### config.mk
export PLATFORM = ihp-sg13g2
export DESIGN_NAME = fifo_sync_gen
export DESIGN_NICKNAME = d
export VERILOG_FILES = /design/src/rtl/fifo_sync_pkg.sv /design/src/rtl/fifo_sync_ram.sv /design/src/rtl/fifo_sync_gen.sv
export SDC_FILE = /design/constraint.sdc
export NUM_CORES = 1
export LEC_CHECK = 0
export ABC_AREA = 1
export BUFFER_PORTS_ARGS = -buffer_cell sg13g2_buf_2
export CORE_MARGIN = 20
export CORE_UTILIZATION = 60
export CTS_CLUSTER_SIZE = 5
export DETAILED_ROUTE_END_ITERATION = 8
export PLACE_DENSITY = 0.82
export SKIP_LAST_GASP = 1
export SLEW_MARGIN = 20
export SYNTH_ARGS = -nofsm -noshare
export SYNTH_HDL_FRONTEND = slang
export SYNTH_SLANG_ARGS = --single-unit
### constraint.sdc
create_clock -name clk -period 2.9 [get_ports clk]
set_input_delay 0.435 -clock clk [delete_from_list [all_inputs] [get_ports clk]]
set_output_delay 0.435 -clock clk [all_outputs]
set_load 0.1 [all_outputs]
### src/rtl/fifo_sync_pkg.sv
// fifo_sync_pkg: default parameters and count-width helper for fifo_sync_gen
// Holds constants and a pure function only; no state.
package fifo_sync_pkg;
  localparam int DEF_DATA_W = 8;
  localparam int DEF_ADDR_W = 3;
  localparam int DEF_AFULL_TH = 6;
  localparam int DEF_AEMPTY_TH = 2;
  function automatic int cnt_w(input int addr_w);
    return addr_w + 1;
  endfunction
endpackage

### src/rtl/fifo_sync_ram.sv
// fifo_sync_ram: simple dual-port storage, DATA_W x 2**ADDR_W, synchronous write
// Ports: clk; we/waddr/wdata write port; raddr/rdata read port.
// Default build: registered read on re, rdata cleared by rst.
// FIFO_SYNC_FWFT_EN: asynchronous read, rst/re ports absent.
module fifo_sync_ram #(
  parameter int DATA_W = 8,
  parameter int ADDR_W = 3
) (
  input  logic              clk,
`ifndef FIFO_SYNC_FWFT_EN
  input  logic              rst,
  input  logic              re,
`endif
  input  logic              we,
  input  logic [ADDR_W-1:0] waddr,
  input  logic [DATA_W-1:0] wdata,
  input  logic [ADDR_W-1:0] raddr,
  output logic [DATA_W-1:0] rdata
);
  logic [DATA_W-1:0] mem [2**ADDR_W];
  always_ff @(posedge clk)
    if (we) mem[waddr] <= wdata;
`ifdef FIFO_SYNC_FWFT_EN
  assign rdata = mem[raddr];
`else
  always_ff @(posedge clk)
    if (rst) rdata <= '0;
    else if (re) rdata <= mem[raddr];
`endif
endmodule

### src/rtl/fifo_sync_gen.sv
// fifo_sync_gen: synchronous FIFO with occupancy flags and sticky error flags
// Ports: clk, rst (sync, active-high); wre/din write; rde/dout read;
// full/empty/afull/aempty/count occupancy (state after the edge); ovf/udf sticky errors.
// Macro FIFO_SYNC_FWFT_EN selects first-word fall-through; default is one-cycle read latency.
import fifo_sync_pkg::*;
module fifo_sync_gen #(
  parameter int DATA_W = DEF_DATA_W,
  parameter int ADDR_W = DEF_ADDR_W,
  parameter int AFULL_TH = DEF_AFULL_TH,
  parameter int AEMPTY_TH = DEF_AEMPTY_TH
) (
  input  logic                clk,
  input  logic                rst,
  input  logic                wre,
  input  logic                rde,
  input  logic [DATA_W-1:0]   din,
  output logic [DATA_W-1:0]   dout,
  output logic                full,
  output logic                empty,
  output logic                afull,
  output logic                aempty,
  output logic [ADDR_W:0]     count,
  output logic                ovf,
  output logic                udf
);
  localparam int CW = cnt_w(ADDR_W);
  logic [CW-1:0] wptr, rptr;
  logic we, re;
  logic [DATA_W-1:0] rdata;
  // Extra pointer MSB distinguishes full from empty when the low bits match.
  assign full = (wptr[ADDR_W] != rptr[ADDR_W]) && (wptr[ADDR_W-1:0] == rptr[ADDR_W-1:0]);
  assign empty = wptr == rptr;
  assign count = wptr - rptr;
  assign afull = count >= CW'(AFULL_TH);
  assign aempty = count <= CW'(AEMPTY_TH);
  assign we = wre && !full && !rst;
  assign re = rde && !empty && !rst;
  always_ff @(posedge clk)
    if (rst) begin
      wptr <= '0;
      rptr <= '0;
      ovf <= 1'b0;
      udf <= 1'b0;
    end else begin
      wptr <= wptr + CW'(we);
      rptr <= rptr + CW'(re);
      ovf <= ovf | (wre & full);
      udf <= udf | (rde & empty);
    end
  fifo_sync_ram #(.DATA_W(DATA_W), .ADDR_W(ADDR_W)) u_ram (
    .clk(clk),
`ifndef FIFO_SYNC_FWFT_EN
    .rst(rst),
    .re(re),
`endif
    .we(we),
    .waddr(wptr[ADDR_W-1:0]),
    .wdata(din),
    .raddr(rptr[ADDR_W-1:0]),
    .rdata(rdata)
  );
`ifdef FIFO_SYNC_FWFT_EN
  assign dout = empty ? '0 : rdata;
`else
  assign dout = rdata;
`endif
endmodule
### ihp-sg13g2_excerpts/config.mk
# Some lines of ihp-sg13g2/config.mk
# The design's config.mk overrides what is set with ?=.
export DONT_USE_CELLS += \
sg13g2_lgcp_1 \
sg13g2_sighold \
sg13g2_slgcp_1 \
sg13g2_dfrbp_2
export IO_PLACER_V ?= Metal2
export IO_PLACER_H ?= Metal3
export MIN_ROUTING_LAYER    ?= Metal2
export MAX_ROUTING_LAYER    ?= Metal5
### ihp-sg13g2_excerpts/tech.lef
# Some lines of ihp-sg13g2/lef/sg13g2_tech.lef
LAYER Metal2
  TYPE ROUTING ;
  DIRECTION VERTICAL ;
  PITCH 0.48 ;
  WIDTH 0.20 ;
END Metal2
LAYER Metal3
  TYPE ROUTING ;
  DIRECTION HORIZONTAL ;
  PITCH 0.42 ;
  WIDTH 0.20 ;
END Metal3
LAYER Metal4
  TYPE ROUTING ;
  DIRECTION VERTICAL ;
  PITCH 0.48 ;
  WIDTH 0.20 ;
END Metal4
LAYER Metal5
  TYPE ROUTING ;
  DIRECTION HORIZONTAL ;
  PITCH 0.42 ;
  WIDTH 0.20 ;
END Metal5
# Some lines of ihp-sg13g2/lef/sg13g2_stdcell.lef
SITE CoreSite
  CLASS CORE ;
  SIZE 0.48 BY 3.78 ;
END CoreSite
### ihp-sg13g2_excerpts/setRC.tcl
# Some lines of ihp-sg13g2/setRC.tcl
# kohm/um and pF/um, for estimates until the routed wires are extracted.
set_layer_rc -layer Metal2 -resistance 2.53519E-03 -capacitance 1.69121E-04
set_layer_rc -layer Metal3 -resistance 1.54329E-03 -capacitance 1.82832E-04
set_layer_rc -layer Metal4 -resistance 6.31424E-04 -capacitance 1.66454E-04
set_layer_rc -layer Metal5 -resistance 6.84051E-04 -capacitance 8.57431E-05
set_wire_rc -signal -resistance 2.07259E-03 -capacitance 1.73072E-04
set_wire_rc -clock -resistance 2.48603E-03 -capacitance 1.44812E-04
### ihp-sg13g2_excerpts/cells.lib
/* An excerpt, not the whole library; the values are those that the flow read. It holds, for a
   selection of cell families, the type with the most instances after synthesis (run 1). Some cells
   of the worst setup path after layout (run 1) are included. Some of that path's arcs have their
   delay table, in full. Of an arc's conditions, only those that set its delay on the path are kept.
   Further tables are examples, with their first few index points only. Everything else is left out.
   */
/* ihp-sg13g2/lib/sg13g2_stdcell_typ_1p20V_25C.lib */
library (sg13g2_stdcell_typ_1p20V_25C) {
  delay_model : table_lookup;
  capacitive_load_unit (1,pf);
  leakage_power_unit : "1pW";
  time_unit : "1ns";
  voltage_unit : "1V";
  nom_temperature : 25;
  nom_voltage : 1.2;
  operating_conditions (sg13g2_stdcell_typ_1p20V_25C) {
    process : 1;
    temperature : 25;
    voltage : 1.2;
  }
  power_lut_template (POWER_7x7ds1) {
    variable_1 : input_transition_time;
    variable_2 : total_output_net_capacitance;
  }
  lu_table_template (TIMING_DELAY_7x7ds1) {
    variable_1 : input_net_transition;
    variable_2 : total_output_net_capacitance;
  }
  power_lut_template (passive_POWER_7x1ds1) {
    variable_1 : input_transition_time;
  }
  cell (sg13g2_a21oi_1) {
    area : 9.072;
    cell_leakage_power : 114.477;
    pin (Y) {
      direction : "output";
      function : "!((A1*A2)+B1)";
      max_capacitance : 0.3;
      timing () {
        related_pin : "A1";
        timing_sense : negative_unate;
        timing_type : combinational;
        cell_fall (TIMING_DELAY_7x7ds1) {
          index_1 ("0.0186, 0.0966, 0.174, 0.3294, 0.6408, 1.263, 2.5074");
          index_2 ("0.001, 0.0234, 0.039, 0.0648, 0.108, 0.18, 0.3");
          values ( \
            "0.0394872, 0.134277, 0.198303, 0.303911, 0.480465, 0.77393, 1.26324", \
            "0.0686326, 0.176287, 0.240891, 0.346468, 0.522885, 0.816986, 1.30587", \
            "0.0868663, 0.213236, 0.281434, 0.38842, 0.564757, 0.85844, 1.34795", \
            "0.112125, 0.271752, 0.351187, 0.467424, 0.647851, 0.941855, 1.43065", \
            "0.147382, 0.359059, 0.459309, 0.598676, 0.801644, 1.10879, 1.59943", \
            "0.194549, 0.483526, 0.615471, 0.796653, 1.04631, 1.40214, 1.92879", \
            "0.256659, 0.649864, 0.832757, 1.07519, 1.40579, 1.85542, 2.48437" \
          );
        }
      }
    }
    pin (A1) {
      direction : "input";
      capacitance : 0.00301392;
    }
    pin (A2) {
      direction : "input";
      capacitance : 0.00304949;
    }
    pin (B1) {
      direction : "input";
      capacitance : 0.00287829;
    }
  }
  cell (sg13g2_buf_2) {
    area : 9.072;
    pin (X) {
      direction : "output";
      function : "A";
      max_capacitance : 0.6;
      timing () {
        related_pin : "A";
        timing_sense : positive_unate;
        timing_type : combinational;
        cell_rise (TIMING_DELAY_7x7ds1) {
          index_1 ("0.0186, 0.0966, 0.174, 0.3294, 0.6408, 1.263, 2.5074");
          index_2 ("0.001, 0.0468, 0.078, 0.1296, 0.216, 0.36, 0.6");
          values ( \
            "0.0560683, 0.126202, 0.169967, 0.241918, 0.362315, 0.562233, 0.895548", \
            "0.0935084, 0.164723, 0.20844, 0.280341, 0.400506, 0.601202, 0.934418", \
            "0.117733, 0.190429, 0.234213, 0.306203, 0.42641, 0.626761, 0.960431", \
            "0.152792, 0.229717, 0.272788, 0.344359, 0.46425, 0.664215, 0.997503", \
            "0.200937, 0.287749, 0.330368, 0.401223, 0.520785, 0.719891, 1.05289", \
            "0.26609, 0.368462, 0.411913, 0.48229, 0.601108, 0.800279, 1.13212", \
            "0.354724, 0.48041, 0.528316, 0.600564, 0.719995, 0.917843, 1.24889" \
          );
        }
      }
    }
    pin (A) {
      direction : "input";
      capacitance : 0.00261926;
    }
  }
  cell (sg13g2_dfrbpq_1) {
    area : 48.9888;
    cell_leakage_power : 510.516;
    pin (Q) {
      direction : "output";
      function : "IQ";
      max_capacitance : 0.3;
    }
    pin (CLK) {
      direction : "input";
      capacitance : 0.00276968;
      internal_power () {
        rise_power (passive_POWER_7x1ds1) {
          index_1 ("0.0186, 0.0966");
          values ( \
            "0.0110468, 0.0106605" \
          );
        }
      }
    }
    pin (D) {
      direction : "input";
      capacitance : 0.00141962;
    }
    pin (RESET_B) {
      direction : "input";
      capacitance : 0.00508666;
    }
    ff (IQ,IQN) {
      clear : "RESET_B'";
      clocked_on : "CLK";
      next_state : "D";
    }
  }
  cell (sg13g2_nand2_1) {
    area : 7.2576;
    cell_leakage_power : 81.2456;
    pin (Y) {
      direction : "output";
      function : "!(A*B)";
      max_capacitance : 0.3;
    }
    pin (A) {
      direction : "input";
      capacitance : 0.00288593;
    }
    pin (B) {
      direction : "input";
      capacitance : 0.00297812;
    }
  }
  cell (sg13g2_o21ai_1) {
    area : 9.072;
    cell_leakage_power : 126.64;
    pin (Y) {
      direction : "output";
      function : "!((A1+A2)*B1)";
      max_capacitance : 0.3;
      timing () {
        related_pin : "B1";
        timing_sense : negative_unate;
        timing_type : combinational;
        when : "(!A1 * A2)";
        cell_fall (TIMING_DELAY_7x7ds1) {
          index_1 ("0.0186, 0.0966, 0.174, 0.3294, 0.6408, 1.263, 2.5074");
          index_2 ("0.001, 0.0234, 0.039, 0.0648, 0.108, 0.18, 0.3");
          values ( \
            "0.0305325, 0.125421, 0.189685, 0.295857, 0.473533, 0.769475, 1.2627", \
            "0.0513187, 0.164905, 0.230136, 0.336448, 0.514298, 0.81075, 1.30396", \
            "0.0623565, 0.198658, 0.268314, 0.376429, 0.554242, 0.850408, 1.34397", \
            "0.0764785, 0.250706, 0.332275, 0.450627, 0.633447, 0.929889, 1.42266", \
            "0.0946925, 0.325776, 0.429484, 0.57201, 0.778373, 1.08925, 1.58432", \
            "0.116567, 0.429012, 0.565673, 0.750947, 1.00547, 1.36629, 1.89842", \
            "0.139551, 0.558188, 0.747135, 0.995308, 1.33004, 1.78661, 2.42144" \
          );
        }
      }
      internal_power () {
        related_pin : "B1";
        rise_power (POWER_7x7ds1) {
          index_1 ("0.0186, 0.0966, 0.174");
          index_2 ("0.001, 0.0234");
          values ( \
            "0.00172614, 0.00224959", \
            "0.00156982, 0.00200902", \
            "0.00172095, 0.00186158" \
          );
        }
      }
    }
    pin (A1) {
      direction : "input";
      capacitance : 0.00337155;
    }
    pin (A2) {
      direction : "input";
      capacitance : 0.0033406;
    }
    pin (B1) {
      direction : "input";
      capacitance : 0.00320963;
    }
  }
}
# ---- After elaboration in Yosys (flattened, before gate mapping)
# Memory sizes are Yosys's and may differ from the RTL's. A register that Yosys moved wholly into a read port is not among the register bits.
# Cells that the tools add are included.
dict set report word_totals {
  ram_bits 64
  ff_bits 10
  inputBits 12
  mem_count 1
  output_inout_bits 18
}
# name depth width rd rd_clocked_by_memory_dff write_ports line_no
set memory_table {}
lappend memory_table {u_ram.mem 8 8 1 1 1 fifo_sync_ram.sv:20} ;# logic [DATA_W-1:0] mem [2**ADDR_W];
dict set report op_classes {
  muxes 2
  n_lt_le_gt_ge 2
  bitwise_logic 4
  eq_ne 3
  addsub 3
  reduce_logical 8
}
# cell count
set ops {}
lappend ops {{$add A4 B1 Y4} 2}
lappend ops {{$logic_and A1 B1 Y1} 5}
lappend ops {{$eq A4 B4 Y1} 1}
lappend ops {{$ge A4 B3 Y1 const B} 1}
lappend ops {{$le A4 B2 Y1 const B} 1}
lappend ops {{$sub A4 B4 Y4} 1}
lappend ops {{$eq A3 B3 Y1} 1}
lappend ops {{$logic_not A1 Y1} 3}
lappend ops {{$and A1 B1 Y1} 2}
lappend ops {{$mux W1} 2}
lappend ops {{$or A1 B1 Y1} 2}
lappend ops {{$ne A1 B1 Y1} 1}

# ---- Logic depth before layout (Yosys ltp)
# Gate-level depths: netlist (run 1).
dict set report logic_depth {
  word_depth 7
  ltp_mapped 10
}

# ---- Cells and area by module
# From an unflattened synthesis (run 1), not the netlist that was laid out.
dict set report unflattened {
  hier_cells 514
  hier_area_um2 7696.7
}
# module area_per_inst_um2 seq_area_each_um2 instances cells_per_inst
set modules_own_cells {}
lappend modules_own_cells {fifo_sync_ram 6613.5 3527.2 1 441}
lappend modules_own_cells {fifo_sync_gen 1083.2 489.9 1 73}

# ---- Least setup slack after synthesis (run 1)
# No wires, ideal clock.
dict set report synth_timing {
  path_type {reg2reg}
  from {register rptr[0]}
  to {register u_ram.rdata[6] (read register of u_ram.mem)}
  path_slack_ps 249
  t_arrival_ps 2527
  n_path_buf 1
  setup_time_ps 124
  period_less_slack_ps 2651
  path_stages_with_launch 7
  cell_sequence {dfrbpq_1 > xor2_1 > nor3_1 > nor2_2 > buf_4 > o21ai_1 > a21oi_1}
}
dict set report synth_between {
  elab_chain_cells 4
}
# element line_no
set synth_lines {}
lappend synth_lines {{from (decl)} fifo_sync_gen.sv:27} ;# logic [CW-1:0] wptr, rptr;
lappend synth_lines {{from (signal assigned)} fifo_sync_gen.sv:46} ;# rptr <= rptr + CW'(re);
lappend synth_lines {{$eq A4 B4 Y1} fifo_sync_gen.sv:32} ;# assign empty = wptr == rptr;
lappend synth_lines {{named net empty} fifo_sync_gen.sv:19} ;# output logic empty,
lappend synth_lines {{$logic_not A1 Y1} fifo_sync_gen.sv:37} ;# assign re = rde && !empty && !rst;
lappend synth_lines {{$logic_and A1 B1 Y1 (2 in series)} fifo_sync_gen.sv:37}
lappend synth_lines {{to (decl)} fifo_sync_ram.sv:18} ;# output logic [DATA_W-1:0] rdata
# The timed path passes the listed nets, and every way through them passes these cells.
# A chain may end at the register's enable or synchronous reset.

# ---- Worst setup path after layout (run 1)
dict set report layout_timing {
  from {register rptr[1]}
  to {output afull}
}
dict set report layout_between {
  elab_chain_cells 2
}
# element line_no
set layout_lines {}
lappend layout_lines {{$sub A4 B4 Y4} fifo_sync_gen.sv:33} ;# assign count = wptr - rptr;
lappend layout_lines {{$ge A4 B3 Y1} fifo_sync_gen.sv:34} ;# assign afull = count >= CW'(AFULL_TH);
lappend layout_lines {{to (decl)} fifo_sync_gen.sv:20} ;# output logic afull,
# No other way between the ends.

# ---- Use of the excerpt's cells after synthesis (run 1)
# cell count total_area_um2
set synth_cell_usage {}
lappend synth_cell_usage {o21ai_1 93 843.7}
lappend synth_cell_usage {dfrbpq_1 82 4017.1}
lappend synth_cell_usage {nand2_1 71 515.3}
lappend synth_cell_usage {a21oi_1 46 417.3}
lappend synth_cell_usage {buf_2 2 18.1}
lappend synth_cell_usage {{other types (17)} 161 1451.5}
lappend synth_cell_usage {total 455 7263.0}

# ---- Cell delays on the worst setup path of the routed design (run 1)
# Loads are pin plus wire capacitance. Wire resistance can move a delay away from a plain table lookup.
dict set report layout_path_start {
  path_type {reg2out}
  launch_clk_at_ns 0.3306
}
# cell arc edges wire_delay_in_ns input_slew_ns fanout load_cap_pF cell_delay_ns out_arrival_ns
set layout_path_arcs {}
lappend layout_path_arcs {dfrbpq_1 {CLK to Q} {rise to rise} 0.0000 0.0350 8 0.0438 0.2860 0.6166}
lappend layout_path_arcs {xnor2_1 {A to Y} {rise to rise} 0.0005 0.1821 3 0.0167 0.2042 0.8213}
lappend layout_path_arcs {a21oi_1 {A1 to Y} {rise to fall} 0.0001 0.1725 2 0.0106 0.1406 0.9620}
lappend layout_path_arcs {o21ai_1 {B1 to Y} {fall to rise} 0.0001 0.1012 1 0.0038 0.0633 1.0254}
lappend layout_path_arcs {o21ai_1 {B1 to Y} {rise to fall} 0.0000 0.0861 1 0.0070 0.0782 1.1035}
lappend layout_path_arcs {xnor2_1 {B to Y} {fall to rise} 0.0001 0.0753 3 0.0117 0.1337 1.2373}
lappend layout_path_arcs {nand2b_1 {A_N to Y} {rise to rise} 0.0001 0.1314 1 0.0037 0.1029 1.3402}
lappend layout_path_arcs {buf_2 {A to X} {rise to rise} 0.0000 0.0365 1 0.1041 0.2138 1.5541}
dict set report layout_capture {
  t_arrival_ns 1.5561
  t_required_ns 2.4650
  path_slack_ns 0.9089
}

==> results of run 1 <==
-- layout make-up --
| type | instances | area, um2 | area share |
|---|---|---|---|
| inverters | 34 | 185.1 | 0.02170 |
| repair buffers | 65 | 524.4 | 0.06148 |
| tie cells | 82 | 595.1 | 0.06977 |
| multi-input cells | 311 | 2740 | 0.3212 |
| flip-flops and latches | 82 | 4017 | 0.4710 |
| clock inverters | 14 | 76.20 | 0.008934 |
| clock buffers | 17 | 391.9 | 0.04595 |
-- cell usage in the layout (no fill, tap or decap), drive strengths merged --
cell	n
inv	48
nand3	20
dfrbpq	82
tiehi	82
xnor2	3
a21oi	46
nor2	17
nand4	2
nor3	7
nor2b	4
buf	82
nand2b	35
nand2	79
and2	1
xor2	4
o21ai	93
-- where the power goes --
group	internal [mW]	switching, mW
combinational	0.0838	0.191
clock	0.430	0.307
sequential	1.65	0.0319
-- state kept, by name (all words and copies together), names as in the netlist --
register / count
ovf: 1
rptr: 4
u_ram.mem: 64
u_ram.rdata: 8
udf: 1
wptr: 4
-- stage by stage --
step / utilization / setup WS [ps] / hold WS [ps]
final: 0.7364 / 908.9 / 249.6
after global routing: 0.7364 / 788.6 / 235.5
after CTS: 0.7364 / 903.6 / 236.2
after detailed placement: 0.6960 / 1075 / 279.3
after global placement: 0.6960 / 1143 / 274.8
after floorplan: - / 249.1 / 265.0
-- layer usage --
metal / up-vias / wire (um)
Metal5: - / 0
Metal1: 1772 / -
Metal3: 110 / 5347
Metal4: 0 / 510
Metal2: 1526 / 7186
-- worst min-delay path by stage --
stage	from	to	slack [ps]	cells past startpoint
CTS	rst	rptr[0]	240	2
detailed placement	u_ram.mem[2][0]	u_ram.mem[2][0]	280	2
global placement	u_ram.mem[2][2]	u_ram.mem[2][2]	270	2
finish	rst	rptr[0]	250	2
floorplan	u_ram.mem[6][0]	u_ram.mem[6][0]	270	2
global route	rst	rptr[0]	240	2
-- worst register-to-register path: cells and delay by family, from the launching register on --
family / cells / stage delay [ps]
AND/OR/NAND/NOR: 4 / 720
buffers and inverters: 2 / 290
flip-flops: 1 / 290
XOR/XNOR: 1 / 180
AO/OA/AOI/OAI: 1 / 110
-- cells by family (layout without fill, tap and decap cells) --
group                  after synthesis  after routing  synth area share
AO/OA/AOI/OAI                      139            139            0.1736
XOR/XNOR                             7              7           0.01399
buffers and inverters               61            130           0.06870
flip-flops                          82             82            0.5531
other                                1             82         0.0009993
AND/OR/NAND/NOR                    165            165            0.1896
==> summary.txt, run 1 <==
Run status
  • Status: finished, violations left
  • Failing checks: fanout limit

Setup path
  • R2R cell count: 8
  • Crit path kind: flip-flop to primary output
  • Critical path launch point: rptr[1]
  • CP bufs+invs: 1
  • Reg-to-reg setup timing slack: approximately 1200 ps
  • Worst r2r src: rptr[1]
  • Critical path startpoint category: flip-flop
  • CP peak stage delay: 290 ps
  • Stages on worst setup path: 7
  • Crit end category: primary output
  • CP Data Required Time: 2470 ps
  • Worst Path Arrival: 1560 ps
  • Crit-path cells: xnor2_1 -> a21oi_1 -> o21ai_1 -> o21ai_1 -> xnor2_1 -> nand2b_1 -> buf_2
  • Worst Setup EP: afull
  • Crit-path max FO: 8
  • Worst path slowest cell: dfrbpq_1
  • CP top delay family: XOR/XNOR gates
  • Worst r2r dst: u_ram.mem[6][5]

Final layout
  • Share of cells above drive strength 1: 0.09587
  • Final Net Count: 605
  • Finished Cell Area: between 8000 and 9000 um2
  • Area Growth Syn to Fin: 17.44%
  • Number of antenna repair diodes: 0
  • Fillers: between 500 and 600
  • Final std cells w/o fill: roughly 600

CTS
  • Clock sink total: 82
  • CTS tree: built
  • Cts hold-fix bufs: 0
  • H-tree levels: 4
  • Later-pin clock latency in the skew report: between 300 and 400 ps
  • Clk slew on worst S/H paths: ~40 ps
  • CTS root buffer: buf_4
  • Post-CTS Setup Bufs: 0
  • Clock buffer depth: 2
  • CTS Buf Count: 17
  • Post-CTS sizing: 0

Global routing
  • Metal2 global-route usage: 0.2215
  • First-pass GRT wire length: around 21 mm
  • Largest net degree at the start of global routing: 17
  • Via count of the first global-routing pass: approximately 3300
  • Congestion Overflow GR: 0
  • Total GRT Usage: 0.08313
  • Gr busiest metal: Metal2
  • Metal4 Usage GRT: 0.0004168
  • Metal3 Track Usage GR: 0.1225
  • Antenna violations before repair: 0

Floorplanning
  • Io pins: 30
  • Die height: between 150 and 200 um
  • Initial Util: 0.6270
  • Die width: between 150 and 200 um
  • Row count: 28
  • Core region area: around 12000 um2
  • # Taps: 0
  • Die Area: approximately 23000 um2

Synth
  • Most common library cells after synthesis: o21ai_1, dfrbpq_1, nand2_1, a21oi_1, nand2b_1
  • Prevailing post-synth register cell: dfrbpq_1
  • Post-synth cell types: 22
  • Largest cells by area after synthesis: dfrbpq_1, o21ai_1, nand2_1
  • Avg Inst Size Synth: approximately 16 um2
  • Top cell type by total area after synthesis: dfrbpq_1
  • Synth Register Bits: 82
  • Most common cell in the synthesized netlist: o21ai_1
  • Top cell type's share of synthesized area: 0.5531
  • Gate Count Post-Synth: 455
  • Register area share after synthesis: 0.5531
  • Synthesized area: roughly 7300 um2
  • Synth warn: 1

Routing
  • WL final: about 13 mm
  • Initial DRC Count: 226
  • DRT Pass-1 Iters: 4
  • # DRC: 0
  • DR vias: 3408
  • DR WL/cell: 21.56 um
  • Detail Route Antenna Nets: 0
  • Vias/cell: approximately 5.6

Flow run
  • Max-cap violation count: 0

Place
  • Gp weighted congestion: between 0.4 and 0.5
  • Placement Cell Area: 8061 um2
  • IO buf count: 29
  • Count of placed standard cells including taps: about 570
  • Final HPWL DP: 9.955 mm

Worst hold path
  • Hold WC Path Type: primary input to flip-flop

Timing
  • RSZ-0062 raised after global routing: no
  • Max-fanout violation count: 1
  • Post-Route Skew: 1.924 ps
  • Worst-Margin Slew: between 300 and 400 ps
  • # setup viols final: 0
  • Final Hold Viols: 0
  • Tmin final: between 1500 and 2000 ps
  • Fmax: between 0.5 and 0.6 GHz
  • Sum Neg Setup Slack: 0 ps
  • Worst slew margin: 0.8716
  • Final Slew Violations: 0
  • Final period util: 0.6866

Pwr
  • LEAKAGE: 234.4 nW
  • Pwr Total: approximately 2.7 mW
  • Maximum VDD drop: around 6600 uV
  • P per Cell Area: 315.6 nW/um2
Power figures use the tool's default switching activity.
==> inputs of run 2 (changes only) <==
--- a/config.mk
+++ b/config.mk
@@ -8,10 +8,10 @@
 export ABC_AREA = 1
 export BUFFER_PORTS_ARGS = -buffer_cell sg13g2_buf_2
 export CORE_MARGIN = 20
-export CORE_UTILIZATION = 60
+export CORE_UTILIZATION = 54
 export CTS_CLUSTER_SIZE = 5
 export DETAILED_ROUTE_END_ITERATION = 8
-export PLACE_DENSITY = 0.82
+export PLACE_DENSITY = 0.78
 export SKIP_LAST_GASP = 1
 export SLEW_MARGIN = 20
 export SYNTH_ARGS = -nofsm -noshare
==> constraint.sdc (replaced) <==
create_clock -name clk -period 1.6 [get_ports clk]
set_input_delay 0.24 -clock clk [delete_from_list [all_inputs] [get_ports clk]]
set_output_delay 0.24 -clock clk [all_outputs]
set_load 0.1 [all_outputs]
==> run 2 against run 1 <==
Net effect:
- the flow still finishes with violations (fanout limit)
- core utilization shrank 3.7 points
- clock skew grew 4.9 ps
- critical path depth grew 1
- cell count grew 2.3%
- die area grew 8.1%
- combinational power grew 100%
- global-route usage shrank 0.62 points
- non-clock buffer count grew 14
- flip-flop and latch count is the same
- worst setup slack lost 900 ps
- count of clock-buffer cells in the layout is the same
- total power grew 83%
- critical endpoint is now aempty
==> summary.txt, run 2 (synthesis results as in run 1) <==
Setup path
  • CP peak stage delay: 200 ps
  • CP Data Required Time: approximately 1400 ps
  • Worst Path Arrival: 1360 ps
  • R2R cell count: 10
  • Critical path startpoint category: flip-flop
  • Reg-to-reg setup timing slack: between 100 and 150 ps
  • Crit-path cells: xnor2_1 -> a21oi_2 -> o21ai_1 -> o21ai_1 -> xnor2_1 -> buf_2 -> nor2b_2 -> buf_16
  • Worst path slowest cell: dfrbpq_2
  • Crit-path max FO: 4
  • Crit path kind: flip-flop to primary output
  • Worst r2r dst: u_ram.mem[3][5]
  • Crit end category: primary output
  • Worst r2r src: wptr[1]

Final layout
  • Max reg flops: 64
  • Largest regs: u_ram.mem (64), u_ram.rdata (8)
  • Fillers: around 620
  • Multi-input gate area: about 2800 um2
  • Area Growth Syn to Fin: 22.16%
  • Biggest register: u_ram.mem
  • Number of antenna repair diodes: 0
  • Commonest non-fill, non-tap cells in the layout: o21ai_1, tiehi, dfrbpq_1, nand2_1, inv_1
  • Most common cell after layout, fill and taps aside: o21ai_1
  • Share of cells above drive strength 1: 0.1389
  • Final Net Count: about 620
  • Register area: about 4000 um2
  • Final std cells w/o fill: approximately 620

Global routing
  • Via count of the first global-routing pass: ~3400
  • Congestion Overflow GR: 0
  • Largest net degree at the start of global routing: 17
  • Total GRT Usage: 0.07696
  • Antenna violations before repair: 0
  • First-pass GRT wire length: 21.03 mm

Routing
  • WL Metal2: roughly 7.0 mm
  • Uppermost layer routed: Metal4
  • WL final: between 10 and 15 mm
  • Initial DRC Count: between 150 and 200
  • Vias/cell: ~5.5
  • DR vias: 3426
  • Metal3 wire len: about 5.6 mm
  • DR WL/cell: roughly 21 um
  • Detail Route Antenna Nets: 0
  • # DRC: 0
  • Metal4 routed WL: about 600 um
  • DRT Pass-1 Iters: 4

Pwr
  • Sequential power share: 0.617
  • Maximum VDD drop: about 7300 uV
  • Psw: ~970 uW
  • Clock share of power: 0.270
  • Part of the power in combinational logic: 0.114
  • P_int: 3.964 mW
  • LEAKAGE: about 290 nW
  • P per Cell Area: between 500 and 600 nW/um2
  • Net Sw Frac: 0.1965

Floorplanning
  • Core region area: 12680 um2
  • Die Area: between 20000 and 25000 um2
  • # Taps: 0
  • Die width: roughly 160 um
  • Io pins: 30
  • Row count: 29
  • Die height: approximately 160 um
  • Initial Util: 0.5728

Timing
  • Worst-Margin Slew: 252.7 ps
  • Sum Neg Setup Slack: 0 ps
  • Worst slew margin: 0.8992
  • Final Hold Viols: 0
  • Max-fanout violation count: 1
  • Final Slew Violations: 0
  • Fmax: 0.6267 GHz
  • Tmin final: about 1600 ps
  • Post-Route Skew: around 7 ps
  • RSZ-0062 raised after global routing: yes
  • Final period util: 0.9973
  • # setup viols final: 0

CTS
  • CTS root buffer: buf_4
  • Clk slew on worst S/H paths: 40 ps
  • CTS Buf Count: 17
  • H-tree levels: 4
  • Later-pin clock latency in the skew report: 330 ps
  • Clock buffer depth: 2
  • Cts hold-fix bufs: 0
  • CTS tree: built
  • Clock sink total: 82

Worst hold path
  • Worst Hold Endpoint: udf
  • Hold Startpoint: rst
  • Hold WC Path Type: primary input to flip-flop
  • Min-Delay Path Depth: 2

Place
  • Gp weighted congestion: 0.4531
  • Count of placed standard cells including taps: roughly 580
  • Final HPWL DP: 10.22 mm
  • IO buf count: 29

Run status
  • Failing checks: fanout limit
  • Status: finished, violations left

Flow run
  • Max-cap violation count: 0
-- run 2: cell count changes in the layout (fill, tap and decap cells not counted), sizes merged --
cell	change
buf	+14
-- run 2: critical path, delay by kind of cell (launching register included) --
kind,cells,cell delay (ps)
compound gates,3,250
simple gates,1,90
xor+xnor,2,260
flops,1,200
buf+inv,2,210
-- run 2: worst max path at each step --
stage | end | from | cells past startpoint | slack [ps]
detailed placement | u_ram.mem[7][1] | rptr[1] | 8 | 110
floorplan | u_ram.mem[7][5] | wptr[0] | 8 | -690
CTS | aempty | wptr[0] | 9 | 7
finish | aempty | wptr[1] | 8 | 4
global route | aempty | wptr[1] | 8 | -110
global placement | u_ram.rdata[7] | rptr[2] | 8 | 220
-- run 2: routing by layer --
| metal | global-route usage | vias up |
|---|---|---|
| Metal1 | - | 1793 |
| Metal2 | 0.1987 | 1534 |
| Metal3 | 0.1176 | 99 |
| Metal4 | 0.001521 | 0 |
| Metal5 | 0 | - |
-- run 2: layout make-up --
type | instances | share of cell area
multi-input cells | 311 | 0.3178
clock buffers | 17 | 0.04417
flip-flops and latches | 82 | 0.4536
clock inverters | 14 | 0.008589
tie cells | 82 | 0.06708
repair buffers | 79 | 0.08773
inverters | 34 | 0.02106
-- run 2: what timing repair did --
item                                    4_1_cts  5_1_grt
hold endpoints to repair                      0        0
pin swaps                                     3        6
gates resized for setup                       3        7
setup buffers                                 4        3
endpoints found under the setup margin        5       17
-- run 2: per-stage QoR --
step                power, mW  area, um2  worst slack, ps  hold WS, ps  utilization
global route            5.108       8872           -107.9        32.96       0.6997
finish                  4.934       8872            4.275        46.15       0.6997
global placement        3.594       8308            224.0        274.6       0.6552
detailed placement      3.616       8308            112.2        279.6       0.6552
floorplan               3.451       8016           -686.0        264.6            -
CTS                     4.948       8814            6.655        32.22       0.6951
-- run 2: power by group through the flow --
stage	Sequential, mW	Clock, mW	Combinational (mW)
2_1_floorplan	3.11	0	0.346
3_3_place_gp	3.06	0	0.530
3_5_place_dp	3.07	0	0.546
4_1_cts	3.04	1.35	0.552
5_1_grt	3.05	1.44	0.618
6_report	3.04	1.33	0.562
==> inputs of run 3 (changes only) <==
--- a/config.mk
+++ b/config.mk
@@ -7,6 +7,7 @@
 export LEC_CHECK = 0
 export ABC_AREA = 1
 export BUFFER_PORTS_ARGS = -buffer_cell sg13g2_buf_2
+export CORE_ASPECT_RATIO = 0.75
 export CORE_MARGIN = 20
 export CORE_UTILIZATION = 54
 export CTS_CLUSTER_SIZE = 5
==> run 3 against run 2 <==
Net effect:
- the flow finishes with violations (fanout limit, setup timing)
- register-to-register slack got worse by 130 ps
- core utilization up 0.13 points
- maximum frequency is 0.34% lower
- combinational power down 2%
- largest cell class unchanged
- global-route usage decreased by 0.18 points
==> summary.txt, run 3 (synthesis results as in run 1) <==
Run status
  • Status: finished, violations left
  • Failing checks: fanout limit, setup timing

Timing
  • # setup viols final: 1
  • Final Slew Violations: 0
  • Tmin final: approximately 1600 ps
  • Post-Route Skew: 3.402 ps
  • Worst Slack Setup Final: -1.106 ps
  • Max-fanout violation count: 1
  • Final period util: 1.001
  • Final Hold Viols: 0
  • Worst-Margin Slew: approximately 340 ps
  • Worst slew margin: 0.8644
  • Sum Neg Setup Slack: -1.106 ps
  • RSZ-0062 raised after global routing: yes
  • Fmax: between 0.6 and 0.7 GHz

Floorplanning
  • Core region area: roughly 13000 um2
  • Initial Util: 0.5760
  • Die Area: roughly 24000 um2
  • Row count: 25
  • Io pins: 30
  • Die width: between 150 and 200 um
  • Die height: 140.4 um
  • # Taps: 0

Final layout
  • Number of antenna repair diodes: 0
  • Fillers: between 500 and 600
  • Biggest register: u_ram.mem
  • Area Growth Syn to Fin: 21.71%
  • Finished Cell Area: between 8000 and 9000 um2
  • Max reg flops: 64
  • Share of cells above drive strength 1: 0.1350
  • Multi-input gate area: about 2800 um2
  • Largest regs: u_ram.mem (64), u_ram.rdata (8)
  • Commonest non-fill, non-tap cells in the layout: o21ai_1, tiehi, dfrbpq_1, nand2_1
  • Final Net Count: slightly above 600
  • Register area: between 4000 and 5000 um2
  • Most common cell after layout, fill and taps aside: o21ai_1

Routing
  • WL final: between 10 and 15 mm
  • DR WL/cell: between 20 and 25 um
  • Detail Route Antenna Nets: 0
  • Vias/cell: ~5.5
  • # DRC: 0
  • DRT Pass-1 Iters: 4
  • DR vias: between 3000 and 4000
  • Initial DRC Count: about 200

CTS
  • Cts hold-fix bufs: 0
  • Clock buffer depth: 2
  • Clock sink total: a little over 80
  • Later-pin clock latency in the skew report: roughly 340 ps
  • CTS tree: built
  • CTS root buffer: buf_4
  • Clk slew on worst S/H paths: roughly 40 ps
  • CTS Buf Count: 17
  • H-tree levels: 4

Worst hold path
  • Hold Startpoint: rst
  • Hold WC Path Type: primary input to flip-flop

Global routing
  • Largest net degree at the start of global routing: 17
  • Via count of the first global-routing pass: around 3300
  • Antenna violations before repair: 0
  • First-pass GRT wire length: between 20 and 25 mm
  • Total GRT Usage: 0.07520
  • Congestion Overflow GR: 0

Flow run
  • Max-cap violation count: 0

Setup path
  • Worst r2r src: wptr[1]
  • Critical path startpoint category: flip-flop
  • CP Data Required Time: ~1400 ps
  • Critical path launch point: wptr[1]
  • Worst Path Arrival: between 1000 and 1500 ps
  • Crit end category: primary output
  • Crit path kind: flip-flop to primary output
  • Crit-path max FO: 5

Place
  • Final HPWL DP: roughly 10 mm
  • IO buf count: 29
  • Gp weighted congestion: between 0.5 and 0.6
  • Placement Cell Area: 8194 um2
  • Pre-CTS setup slack: approximately 130 ps

Pwr
  • Maximum VDD drop: between 5000 and 6000 uV
  • LEAKAGE: 283.6 nW
  • P per Cell Area: roughly 560 nW/um2
  • Pwr Total: between 4 and 5 mW
==> run 3: changes by cell type in the layout (fill, tap and decap cells not counted) <==
cell    change
buf_16      -3
buf_2       -3
buf_1       +5
buf_8       +4
==> run 3: final cells by class <==
| type | instances | area share |
|---|---|---|
| multi-input combinational | 311 | 0.3190 |
| clock buffer | 17 | 0.04433 |
| inverter | 34 | 0.02114 |
| sequential | 82 | 0.4553 |
| tie | 82 | 0.06732 |
| timing repair buffer | 82 | 0.08436 |
| clock inverter | 14 | 0.008621 |
==> run 3: per-layer routing <==
layer   wire length, um  share of wire  vias up  GRT usage
Metal3             6097           0.46       92     0.1271
Metal1                -              -     1808          -
Metal4              548          0.041        0  0.0001885
Metal5                0              0        -          0
Metal2             6713           0.50     1517     0.1797
==> run 3: repair_timing <==
action	4_1_cts	5_1_grt
setup buffers	4	9
gates cloned	0	0
resized for setup	7	8
setup endpoints to repair	5	5
pin swaps	2	1
==> run 3: power by group <==
group | internal (mW) | switching (mW)
Sequential | 2.99 | 0.0549
Clock | 0.781 | 0.560
Combinational | 0.183 | 0.367
Total | 3.95 | 0.981
==> run 3: critical path: stages, from the launching register on <==
cell,delay (ps)
dfrbpq_2,210
xnor2_1,130
a21oi_2,90
o21ai_1,60
o21ai_1,90
xnor2_1,160
nand2b_1,150
buf_8,130
==> run 3: final timing paths <==
path                      to  slack, ps  cells after the start
max reg2reg  u_ram.mem[7][1]         -1                     10
min                      udf         40                      2
min reg2reg              udf        280                      2
max                    afull         -1                      7
==> run 3: metrics by stage <==
stage,util,hold WS (ps),std cells
after global placement,0.6498,275.6,578
after floorplan,-,264.6,536
after CTS,0.6918,27.09,613
after detailed placement,0.6498,274.0,578
after global routing,0.7010,14.32,622
final,0.7010,36.92,622
